File: src/rtl/pipeline_sequencer_if.sv
// Control bundle between the pipeline sequencer (slave) and the datapath (master).
// The datapath reports hazard and hit status; the sequencer returns enables, flushes and counters.
interface pipeline_sequencer_if #(
  parameter int CNT_W = 16
);
  logic             ihit;
  logic             dhit;
  logic [4:0]       fd_rs;
  logic [4:0]       fd_rt;
  logic [4:0]       de_rt;
  logic             de_dcuREN;
  logic             em_dcuREN;
  logic             em_dcuWEN;
  logic             em_redirect;
  logic             mw_halt;
  logic             pc_en;
  logic             fd_en;
  logic             de_en;
  logic             em_en;
  logic             mw_en;
  logic             fd_flush;
  logic             de_flush;
  logic             em_flush;
  logic             mw_flush;
  logic             dmem_req;
  logic             halt;
  logic [CNT_W-1:0] stall_cnt;
  logic [CNT_W-1:0] flush_cnt;

  modport slave (
    input  ihit, dhit, fd_rs, fd_rt, de_rt, de_dcuREN,
           em_dcuREN, em_dcuWEN, em_redirect, mw_halt,
    output pc_en, fd_en, de_en, em_en, mw_en,
           fd_flush, de_flush, em_flush, mw_flush,
           dmem_req, halt, stall_cnt, flush_cnt
  );

  modport master (
    output ihit, dhit, fd_rs, fd_rt, de_rt, de_dcuREN,
           em_dcuREN, em_dcuWEN, em_redirect, mw_halt,
    input  pc_en, fd_en, de_en, em_en, mw_en,
           fd_flush, de_flush, em_flush, mw_flush,
           dmem_req, halt, stall_cnt, flush_cnt
  );
endinterface

File: src/rtl/pipeline_sequencer.sv
// Five-stage pipeline sequencer: resolves halt, data-wait, redirect, load-use and
// fetch-wait hazards into per-latch enables/flushes, with saturating stall/flush counters.
module pipeline_sequencer #(
  parameter int CNT_W = 16
) (
  input  logic                 CLK,
  input  logic                 RST,
  pipeline_sequencer_if.slave  bus,
  output logic [1:0]           state_dbg
);
  localparam logic [1:0] S_RUN    = 2'd0;
  localparam logic [1:0] S_DWAIT  = 2'd1;
  localparam logic [1:0] S_HALTED = 2'd2;

  logic [1:0]       state;
  logic [1:0]       state_nxt;
  logic [CNT_W-1:0] stall_q;
  logic [CNT_W-1:0] flush_q;

  logic mem_op;
  logic load_use;
  logic redirect_taken;
  logic pc_en_c, fd_en_c, de_en_c, em_en_c, mw_en_c;
  logic fd_flush_c, de_flush_c, em_flush_c, mw_flush_c;
  logic dmem_req_c;

  assign mem_op   = bus.em_dcuREN | bus.em_dcuWEN;
  assign load_use = bus.de_dcuREN && (bus.de_rt != 5'd0) &&
                    ((bus.de_rt == bus.fd_rs) || (bus.de_rt == bus.fd_rt));

  // Priority: halt > data wait > redirect > load-use > fetch wait > advance.
  always_comb begin
    state_nxt      = state;
    redirect_taken = 1'b0;
    pc_en_c        = 1'b0;
    fd_en_c        = 1'b0;
    de_en_c        = 1'b0;
    em_en_c        = 1'b0;
    mw_en_c        = 1'b0;
    fd_flush_c     = 1'b0;
    de_flush_c     = 1'b0;
    em_flush_c     = 1'b0;
    mw_flush_c     = 1'b0;
    dmem_req_c     = 1'b0;
    if (RST) begin
      state_nxt = S_RUN;
    end else if (state != S_HALTED) begin
      dmem_req_c = mem_op;
      if (bus.mw_halt) begin
        state_nxt = S_HALTED;
      end else if (mem_op && !bus.dhit) begin
        mw_flush_c = 1'b1;
        state_nxt  = S_DWAIT;
      end else begin
        state_nxt = S_RUN;
        if (state == S_DWAIT) begin
          // The completing access releases the whole pipe at once.
          {pc_en_c, fd_en_c, de_en_c, em_en_c, mw_en_c} = 5'b11111;
        end else if (bus.em_redirect) begin
          redirect_taken = 1'b1;
          pc_en_c        = 1'b1;
          mw_en_c        = 1'b1;
          fd_flush_c     = 1'b1;
          de_flush_c     = 1'b1;
          em_flush_c     = 1'b1;
        end else if (load_use || !bus.ihit) begin
          de_flush_c = 1'b1;
          em_en_c    = 1'b1;
          mw_en_c    = 1'b1;
        end else begin
          {pc_en_c, fd_en_c, de_en_c, em_en_c, mw_en_c} = 5'b11111;
        end
      end
    end
  end

  always_ff @(posedge CLK) begin
    if (RST) begin
      state   <= S_RUN;
      stall_q <= '0;
      flush_q <= '0;
    end else begin
      state <= state_nxt;
      if ((state != S_HALTED) && !pc_en_c && (stall_q != '1))
        stall_q <= stall_q + CNT_W'(1);
      if (redirect_taken && (flush_q != '1))
        flush_q <= flush_q + CNT_W'(1);
    end
  end

  assign bus.pc_en     = pc_en_c;
  assign bus.fd_en     = fd_en_c;
  assign bus.de_en     = de_en_c;
  assign bus.em_en     = em_en_c;
  assign bus.mw_en     = mw_en_c;
  assign bus.fd_flush  = fd_flush_c;
  assign bus.de_flush  = de_flush_c;
  assign bus.em_flush  = em_flush_c;
  assign bus.mw_flush  = mw_flush_c;
  assign bus.dmem_req  = dmem_req_c;
  assign bus.halt      = (state == S_HALTED);
  assign bus.stall_cnt = stall_q;
  assign bus.flush_cnt = flush_q;
  assign state_dbg     = state;
endmodule

File: src/flat_wrapper.sv
// flat-port wrapper written by rule: the top's interface ports become plain ports
module pipeline_sequencer_flat 
#(
  parameter int CNT_W = 16
)
  (CLK, RST, state_dbg, bus_ihit, bus_dhit, bus_fd_rs, bus_fd_rt, bus_de_rt, bus_de_dcuREN, bus_em_dcuREN, bus_em_dcuWEN, bus_em_redirect, bus_mw_halt, bus_pc_en, bus_fd_en, bus_de_en, bus_em_en, bus_mw_en, bus_fd_flush, bus_de_flush, bus_em_flush, bus_mw_flush, bus_dmem_req, bus_halt, bus_stall_cnt, bus_flush_cnt);
  pipeline_sequencer_if #(.CNT_W(CNT_W)) bus_i ();
  input  logic CLK;
  input  logic RST;
  output logic [1:0] state_dbg;
  input wire logic [$bits(bus_i.ihit)-1:0] bus_ihit;
  input wire logic [$bits(bus_i.dhit)-1:0] bus_dhit;
  input wire logic [$bits(bus_i.fd_rs)-1:0] bus_fd_rs;
  input wire logic [$bits(bus_i.fd_rt)-1:0] bus_fd_rt;
  input wire logic [$bits(bus_i.de_rt)-1:0] bus_de_rt;
  input wire logic [$bits(bus_i.de_dcuREN)-1:0] bus_de_dcuREN;
  input wire logic [$bits(bus_i.em_dcuREN)-1:0] bus_em_dcuREN;
  input wire logic [$bits(bus_i.em_dcuWEN)-1:0] bus_em_dcuWEN;
  input wire logic [$bits(bus_i.em_redirect)-1:0] bus_em_redirect;
  input wire logic [$bits(bus_i.mw_halt)-1:0] bus_mw_halt;
  output wire logic [$bits(bus_i.pc_en)-1:0] bus_pc_en;
  output wire logic [$bits(bus_i.fd_en)-1:0] bus_fd_en;
  output wire logic [$bits(bus_i.de_en)-1:0] bus_de_en;
  output wire logic [$bits(bus_i.em_en)-1:0] bus_em_en;
  output wire logic [$bits(bus_i.mw_en)-1:0] bus_mw_en;
  output wire logic [$bits(bus_i.fd_flush)-1:0] bus_fd_flush;
  output wire logic [$bits(bus_i.de_flush)-1:0] bus_de_flush;
  output wire logic [$bits(bus_i.em_flush)-1:0] bus_em_flush;
  output wire logic [$bits(bus_i.mw_flush)-1:0] bus_mw_flush;
  output wire logic [$bits(bus_i.dmem_req)-1:0] bus_dmem_req;
  output wire logic [$bits(bus_i.halt)-1:0] bus_halt;
  output wire logic [$bits(bus_i.stall_cnt)-1:0] bus_stall_cnt;
  output wire logic [$bits(bus_i.flush_cnt)-1:0] bus_flush_cnt;
  assign bus_i.ihit = bus_ihit;
  assign bus_i.dhit = bus_dhit;
  assign bus_i.fd_rs = bus_fd_rs;
  assign bus_i.fd_rt = bus_fd_rt;
  assign bus_i.de_rt = bus_de_rt;
  assign bus_i.de_dcuREN = bus_de_dcuREN;
  assign bus_i.em_dcuREN = bus_em_dcuREN;
  assign bus_i.em_dcuWEN = bus_em_dcuWEN;
  assign bus_i.em_redirect = bus_em_redirect;
  assign bus_i.mw_halt = bus_mw_halt;
  assign bus_pc_en = bus_i.pc_en;
  assign bus_fd_en = bus_i.fd_en;
  assign bus_de_en = bus_i.de_en;
  assign bus_em_en = bus_i.em_en;
  assign bus_mw_en = bus_i.mw_en;
  assign bus_fd_flush = bus_i.fd_flush;
  assign bus_de_flush = bus_i.de_flush;
  assign bus_em_flush = bus_i.em_flush;
  assign bus_mw_flush = bus_i.mw_flush;
  assign bus_dmem_req = bus_i.dmem_req;
  assign bus_halt = bus_i.halt;
  assign bus_stall_cnt = bus_i.stall_cnt;
  assign bus_flush_cnt = bus_i.flush_cnt;
  pipeline_sequencer #(.CNT_W(CNT_W)) u_core (.CLK(CLK), .RST(RST), .bus(bus_i), .state_dbg(state_dbg));
endmodule
File: config.mk
export PLATFORM = ihp-sg13g2
export DESIGN_NAME = pipeline_sequencer_flat
export DESIGN_NICKNAME = d
export VERILOG_FILES = /design/src/rtl/pipeline_sequencer_if.sv /design/src/rtl/pipeline_sequencer.sv /design/src/flat_wrapper.sv
export SDC_FILE = /design/constraint.sdc
export NUM_CORES = 1
export LEC_CHECK = 0
export BUFFER_PORTS_ARGS = -buffer_cell sg13g2_buf_2
export CORE_ASPECT_RATIO = 1.4
export CORE_MARGIN = 25
export CORE_UTILIZATION = 48
export DETAILED_ROUTE_END_ITERATION = 8
export PLACE_DENSITY = 0.86
export SYNTH_ARGS = -nofsm -noshare
export SYNTH_HDL_FRONTEND = slang
export SYNTH_SLANG_ARGS = --single-unit
File: constraint.sdc
create_clock -name CLK -period 1.4 [get_ports CLK]
set_input_delay 0.28 -clock CLK [delete_from_list [all_inputs] [get_ports CLK]]
set_output_delay 0.28 -clock CLK [all_outputs]
set_load 0.05 [all_outputs]
==> results_dict.tcl, run 1 <==
set metrics [dict create \
    clkTransAtPathRegs_ns 0.04 \
    maxSlewHeadroom_pct 90.53 \
    cts_tree "built" \
    rows 27 \
    wl_per_cell_um 23.67 \
    period_minus_slack_ns 1.449 \
    ys_top_cells_by_area "dfrbpq_1, xor2_1, nor2_1" \
    clk_latency_ns 0.23 \
    ios 69 \
    core_sq_um 7544 \
    finalNetCount 410 \
    diodes 0 \
    root_buffer "buf_4" \
    avgViaCountPerCell 5.522 \
    worst_slew_pin_slew_ns 0.2375 \
    portBuffers 68 \
    drc 0 \
    htree_levels 3 \
    slew_viol_final 0 \
    min_path_type "in2reg" \
    post-place-ws_ns -0.09046 \
    dpl_cell_area_sq_um 4779 \
    dr_total_vias 2159 \
    worstPathRequired_ns 1.12 \
    postLayoutCellArea_sq_um 5394 \
    die_width_um 124.7 \
    cellPowerDensity_nw_per_um2 389.4 \
    fmax_mhz 690.3 \
    netlist_area_sq_um 3750 \
    yosysUniqueCellTypes 31 \
    layout.cells.non_filler 391 \
    ant_nets 0 \
    gp_congestion 0.5203 \
    first_pass_iters 4 \
    finalHoldViolCount 0 \
    max-vdd-ir-drop_uv 5243 \
    violations "setup timing" \
    critPathKind "in2out" \
    die_h_um 154.6 \
    critPathLaunchType "input port" \
    path_max_fanout 2 \
    dp.cells 367 \
    fill_cells 353 \
    drt-total-wl_um 9256 \
    start_util_pct 49.71 \
    setup.worst_path.end_class "primary output" \
    drive_above_1_share_pct 29.16 \
    antenna_found_initial 0 \
    fin_worst_skew_ns 0.007480 \
    grt_use_total_pct 6.404 \
    yosysSeqAreaShare_pct 44.41 \
    drt_iter0_drc 234 \
    cts-hold-fix-buffers 0 \
    dp.final_hpwl_um 7006 \
    layout_commonest_cell "buf_2" \
    n_tap_cell 0 \
    setup_violations 4 \
    grt_max_degree 9 \
    dieArea_sq_um 19280 \
    synth_top_area_share_pct 44.41 \
    crit_arrival_ns 1.17 \
    numCtsBuffers 9 \
    grt-ovfl-total 0 \
    synthToLayoutAreaGrowth_pct 43.83 \
    setup_tns_ns -0.1405 \
    cts_sinks 34 \
    grt_pass1_wl_um 13430 \
    most-common-layout-cells "buf_2, tiehi, nor2_1" \
    drv_fanout 0 \
    yosys.area.top_type "dfrbpq_1" \
    period_share_pct 103.5 \
    fin_ws_ns -0.04855 \
    syn_inst 250 \
    grt_pass1_vias 1996 \
    rsz0062_at_grt "true" \
    ys_warn_count 1 \
    cap_violations 0 \
    syn_area_per_cell_sq_um 15.00 \
    p_leak_nw 171.5 \
    ys_seq_elements 34 \
    status "finished, violations left" \
    clockBufferDepth 2 \
]
registers in the layout, summed over array words and instances, names as in the netlist:
| name | count |
|---|---|
| u_core.bus.flush_cnt | 16 |
| u_core.bus.stall_cnt | 16 |
| u_core.state_dbg | 2 |
report_power, final:
group | internal, W | switching, W | total, W
registers | 0.00133 | 0.00000750 | 0.00133
logic | 0.000125 | 0.000140 | 0.000266
clock network | 0.000256 | 0.000245 | 0.000501
total | 0.00171 | 0.000392 | 0.00210
critical path, cell delays in order:
cell     delay (ns)
buf_2          0.06
xor2_1         0.11
nor2_1         0.09
a22oi_1        0.10
o21ai_1        0.13
buf_1          0.11
nand3_1        0.08
and2_1         0.11
buf_8          0.09
through the flow:
step,power [W],utilization (%),hold slack (ns)
after global placement,0.001549,63.35,0.2922
after global routing,0.002174,71.50,0.2837
final,0.002101,71.50,0.2833
after floorplan,0.001472,-,0.3406
after CTS,0.002078,68.13,0.2625
after detailed placement,0.001554,63.35,0.3003
cell usage after synthesis:
cell type / count
or4_1: 1
a22oi_1: 1
o21ai_1: 5
or2_1: 1
buf_2: 3
and4_1: 5
xnor2_1: 6
and3_1: 1
nand4_1: 9
nor2b_1: 6
a221oi_1: 1
nor4_2: 2
a21o_1: 10
and2_1: 4
a21oi_1: 18
a21o_2: 1
nor3_1: 15
nand3b_1: 2
nand3_1: 23
inv_1: 22
nor2_1: 33
or2_2: 2
buf_4: 1
mux2_1: 2
dfrbpq_1: 34
nand2_1: 10
or3_1: 1
buf_1: 8
tiehi: 1
xor2_1: 17
nor4_1: 5
cells by family after synthesis:
| group | after synthesis | synth area share [%] |
|---|---|---|
| simple gates | 120 | 29.66 |
| compound gates | 36 | 10.01 |
| flops | 34 | 44.41 |
| buf+inv | 34 | 5.854 |
| other cells | 1 | 0.1935 |
| mux | 2 | 0.9676 |
| xor+xnor | 23 | 8.902 |
final timing paths:
check                      startpoint                       end  slack (ns)  cells past startpoint
max                      bus_fd_rs[2]                 bus_pc_en       -0.05                      9
min                          bus_dhit       u_core.state_dbg[0]        0.28                      4
max reg2reg  u_core.bus.stall_cnt[12]   u_core.bus.stall_cnt[6]        0.09                      7
min reg2reg  u_core.bus.stall_cnt[13]  u_core.bus.stall_cnt[13]        0.31                      2
what timing repair did:
item                       CTS  global route
resized for setup           16            27
setup endpoints to repair    6            24
pin swaps                   10            15
hold endpoints to repair     0             0
setup buffers                4             5
cloned                       0             0
layer usage:
metal,vias up,global-route usage [%],routed length [um]
Metal1,1129,-,-
Metal2,968,19.59,5799
Metal5,-,0,0
Metal4,0,0.1691,569
Metal3,62,7.414,2887
layout make-up:
| cell class | count | area (sq um) | area share (%) |
|---|---|---|---|
| Sequential cell | 34 | 1677 | 31.08 |
| Multi-Input combinational cell | 181 | 1956 | 36.26 |
| Clock buffer | 10 | 137.9 | 2.556 |
| Clock inverter | 6 | 32.66 | 0.6054 |
| Tie cell | 34 | 246.8 | 4.575 |
| Inverter | 22 | 119.8 | 2.220 |
| Timing Repair Buffer | 104 | 1225 | 22.70 |
Power figures use the tool's default switching activity.
==> run 2: changes to the inputs <==
--- a/config.mk
+++ b/config.mk
@@ -11,6 +11,7 @@
 export CORE_UTILIZATION = 48
 export DETAILED_ROUTE_END_ITERATION = 8
 export PLACE_DENSITY = 0.86
+export SKIP_CTS_REPAIR_TIMING = 1
 export SYNTH_ARGS = -nofsm -noshare
 export SYNTH_HDL_FRONTEND = slang
 export SYNTH_SLANG_ARGS = --single-unit
==> results_dict.tcl, run 2 (synthesized netlist as in run 1, its figures left out) <==
set metrics [dict create \
    status "finished, violations left" \
    violations "setup timing" \
    setup_tns_ns -0.1858 \
    dp.cells 367 \
    critPathKind "in2out" \
    finalHoldViolCount 0 \
    portBuffers 68 \
    first_pass_iters 4 \
    drc 0 \
    diodes 0 \
    reg2reg_depth 9 \
    setup.worst_path.end_class "primary output" \
    most-common-layout-cells "buf_2, tiehi, nor2_1" \
    rsz0062_at_grt "true" \
    maxSlewHeadroom_pct 91.49 \
    fill_cells 377 \
    core_sq_um 7544 \
    antenna_found_initial 0 \
    cts_tree "built" \
    n_tap_cell 0 \
    htree_levels 3 \
    cellPowerDensity_nw_per_um2 397.6 \
    finalNetCount 407 \
    grt-ovfl-total 0 \
    grt_max_degree 9 \
    layout_commonest_cell "buf_2" \
    die_h_um 154.6 \
    slew_viol_final 0 \
    worstPathRequired_ns 1.12 \
    gp_congestion 0.5203 \
    clockBufferDepth 2 \
    clk_latency_ns 0.23 \
    worst_slew_pin_slew_ns 0.2134 \
    fin_worst_skew_ns 0.008556 \
    die_width_um 124.7 \
    period_minus_slack_ns 1.458 \
    root_buffer "buf_4" \
    dp.final_hpwl_um 7006 \
    path_max_fanout 3 \
    numCtsBuffers 9 \
    clkTransAtPathRegs_ns 0.04 \
    period_share_pct 104.2 \
    critPathLaunchType "input port" \
    ios 69 \
    grt_use_total_pct 6.090 \
    grt_pass1_wl_um 12790 \
    crit_arrival_ns 1.18 \
    fin_ws_ns -0.05843 \
    dieArea_sq_um 19280 \
    drt-total-wl_um 8818 \
    layout.cells.non_filler 388 \
    synthToLayoutAreaGrowth_pct 38.61 \
    fmax_mhz 685.7 \
    start_util_pct 49.71 \
    whs_ns 0.2806 \
    ant_nets 0 \
    cap_violations 0 \
    drv_fanout 0 \
    rows 27 \
    dr_total_vias 2116 \
    drive_above_1_share_pct 26.55 \
    max-vdd-ir-drop_uv 2573 \
    cts_sinks 34 \
    whs_path_depth 4 \
    avgViaCountPerCell 5.454 \
    grt_pass1_vias 1939 \
    setup_violations 4 \
    wl_per_cell_um 22.73 \
    min_path_type "in2reg" \
    p_leak_nw 175.8 \
    drt_iter0_drc 221 \
]
run 2: metrics by stage:
| step | util, % | cell area (sq um) | power (W) | setup WS [ns] |
|---|---|---|---|---|
| final | 68.90 | 5198 | 0.002067 | -0.05843 |
| after global routing | 68.90 | 5198 | 0.002145 | -0.09879 |
| after CTS | 65.61 | 4950 | 0.002056 | -0.09108 |
| after detailed placement | 63.35 | 4779 | 0.001554 | -0.09046 |
| after global placement | 63.35 | 4779 | 0.001549 | -0.05677 |
| after floorplan | - | 4030 | 0.001472 | -0.3523 |
run 2: worst max-delay path, cell delays in order:
cell and delay, ns:
buf_2 0.08, xor2_1 0.12, nor2_1 0.08, a22oi_1 0.11, o21ai_1 0.13, buf_1 0.10, nand2_1 0.06, and2_2 0.11
buf_4 0.11
run 2: path summary, 6_finish.rpt:
path,start,slack (ns),to
setup / recovery,bus_de_rt[2],-0.06,bus_de_en
setup reg to reg,u_core.state_dbg[0],0.08,u_core.bus.stall_cnt[12]
hold reg to reg,u_core.bus.stall_cnt[13],0.31,u_core.bus.stall_cnt[13]
hold / removal,bus_dhit,0.28,u_core.state_dbg[0]
run 2: report_power, final:
part           switching [W]  internal [W]  total (W)
registers         0.00000775       0.00133    0.00133
clock network       0.000243      0.000256   0.000499
logic               0.000133     0.0000997   0.000233
total               0.000384       0.00168    0.00207
run 2: area by class of cell:
type                       count  area [sq um]  share of cell area, %
multi-input combinational    181          1921                  36.96
sequential                    34          1677                  32.25
inverter                      22         119.8                  2.304
clock inverter                 6         32.66                 0.6283
clock buffer                  10         137.9                  2.653
tie                           34         246.8                  4.747
timing repair buffer         101          1063                  20.45
run 2: per-layer routing:
| metal | GRT usage [%] | routed length (um) | part of all wire, % | vias up |
|---|---|---|---|---|
| Metal1 | - | - | - | 1125 |
| Metal2 | 18.55 | 5542 | 63 | 935 |
| Metal3 | 7.230 | 2884 | 33 | 56 |
| Metal4 | 0 | 391 | 4.4 | 0 |
| Metal5 | 0 | 0 | 0 | - |
==> run 3: changes to the inputs <==
--- a/config.mk
+++ b/config.mk
@@ -6,11 +6,13 @@
 export NUM_CORES = 1
 export LEC_CHECK = 0
 export BUFFER_PORTS_ARGS = -buffer_cell sg13g2_buf_2
+export CELL_PAD_IN_SITES_DETAIL_PLACEMENT = 1
+export CELL_PAD_IN_SITES_GLOBAL_PLACEMENT = 1
 export CORE_ASPECT_RATIO = 1.4
 export CORE_MARGIN = 25
-export CORE_UTILIZATION = 48
+export CORE_UTILIZATION = 36
 export DETAILED_ROUTE_END_ITERATION = 8
-export PLACE_DENSITY = 0.86
+export PLACE_DENSITY = 0.85
 export SKIP_CTS_REPAIR_TIMING = 1
 export SYNTH_ARGS = -nofsm -noshare
 export SYNTH_HDL_FRONTEND = slang
==> constraint.sdc (replaced) <==
create_clock -name CLK -period 1.25 [get_ports CLK]
set_input_delay 0.25 -clock CLK [delete_from_list [all_inputs] [get_ports CLK]]
set_output_delay 0.25 -clock CLK [all_outputs]
set_load 0.05 [all_outputs]
==> results_dict.tcl, run 3 (synthesized netlist as in run 1, its figures left out) <==
set metrics [dict create \
    portBuffers 68 \
    htree_levels 3 \
    avgViaCountPerCell 5.413 \
    worst_slew_pin_slew_ns 0.2231 \
    period_minus_slack_ns 1.420 \
    synthToLayoutAreaGrowth_pct 57.14 \
    rsz0062_at_grt "true" \
    min_path_type "in2reg" \
    cap_violations 0 \
    fin_ws_ns -0.1704 \
    grt_pass1_wl_um 15310 \
    slew_viol_final 0 \
    most-common-layout-cells "buf_2, buf_1, tiehi" \
    die_h_um 170.8 \
    cts_tree "built" \
    grt_use_total_pct 6.020 \
    post-place-ws_ns -0.2188 \
    drive_above_1_share_pct 36.85 \
    layout_commonest_cell "buf_2" \
    core_sq_um 10010 \
    setup.worst_path.end_class "primary output" \
    path_max_fanout 3 \
    ios 69 \
    dpl_cell_area_sq_um 5051 \
    dr_total_vias 2306 \
    critPathLaunchType "input port" \
    crit_arrival_ns 1.17 \
    seqPwrFrac_pct 62.8 \
    cts_sinks 34 \
    dieArea_sq_um 23270 \
    finalHoldViolCount 0 \
    wl_per_cell_um 26.02 \
    grt_max_degree 9 \
    drt_iter0_drc 164 \
    postLayoutCellArea_sq_um 5893 \
    maxSlewHeadroom_pct 91.10 \
    finalNetCount 445 \
    p_leak_nw 248.1 \
    first_pass_iters 4 \
    drt-total-wl_um 11080 \
    worstPathRequired_ns 1.00 \
    period_share_pct 113.6 \
    intPower_w 0.001914 \
    clkTransAtPathRegs_ns 0.04 \
    grt-ovfl-total 0 \
    fmax_mhz 704.0 \
    clkPwrFrac_pct 24.1 \
    gp_congestion 0.4876 \
    cellPowerDensity_nw_per_um2 403.1 \
    root_buffer "buf_4" \
    ant_nets 0 \
    die_width_um 136.3 \
    start_util_pct 37.46 \
    p_comb_share_pct 13.1 \
    setup_tns_ns -1.144 \
    dp.final_hpwl_um 8270 \
    numCtsBuffers 9 \
    rows 31 \
    max-vdd-ir-drop_uv 3720 \
    clockBufferDepth 2 \
    antenna_found_initial 0 \
    p_switching_w 0.0004617 \
    setup_violations 19 \
    violations "setup timing" \
    critPathKind "in2out" \
    drv_fanout 0 \
    p_sw_share_pct 19.43 \
    grt_pass1_vias 2225 \
    n_tap_cell 0 \
    status "finished, violations left" \
    drc 0 \
    diodes 0 \
    clk_latency_ns 0.23 \
    fin_worst_skew_ns 0.007153 \
]
## run 3: final cells by class
cell class	instances	area [sq um]
sequential	34	1696
clock inverter	6	32.66
fill	713	4119
multi-input combinational	181	2076
timing repair buffer	139	1571
tie	34	246.8
clock buffer	10	137.9
inverter	22	132.5
## run 3: power by group through the flow
| stage | Combinational, W | Sequential (W) | Clock (W) |
|---|---|---|---|
| after floorplan | 0.000126 | 0.00153 | 0 |
| after global placement | 0.000244 | 0.00151 | 0 |
| after detailed placement | 0.000253 | 0.00151 | 0 |
| after CTS | 0.000254 | 0.00149 | 0.000583 |
| after global routing | 0.000336 | 0.00149 | 0.000634 |
| final | 0.000312 | 0.00149 | 0.000572 |
## run 3: final timing paths
check,endpoint,cells past startpoint,slack (ns),start
worst max-delay path,bus_fd_en,9,-0.17,bus_de_rt[1]
worst max register to register,u_core.bus.flush_cnt[13],7,-0.12,u_core.bus.flush_cnt[4]
worst min register to register,u_core.bus.stall_cnt[13],2,0.32,u_core.bus.stall_cnt[13]
worst min-delay path,u_core.state_dbg[0],3,0.27,bus_mw_halt
## run 3: worst max-delay path: stages
cell and delay [ns]:
buf_2 0.07, xor2_1 0.12, nor3_2 0.08, a22oi_1 0.11, o21ai_1 0.18, buf_1 0.11, nand2_1 0.04, and2_2 0.10
buf_8 0.09
## run 3: routing by layer
| layer | wire length, um | track usage [%] |
|---|---|---|
| Metal5 | 0 | 0 |
| Metal3 | 3646 | 7.047 |
| Metal4 | 95 | 0 |
| Metal2 | 7342 | 18.28 |
## run 3: per-stage QoR
stage	std cells	hold WS (ns)	power [W]	util, %
after floorplan	283	0.3106	0.001657	-
after global placement	390	0.2882	0.001754	50.45
after detailed placement	390	0.3036	0.001764	50.45
after CTS	406	0.2525	0.002329	52.16
after global routing	426	0.2813	0.002461	58.86
final	426	0.2734	0.002376	58.86
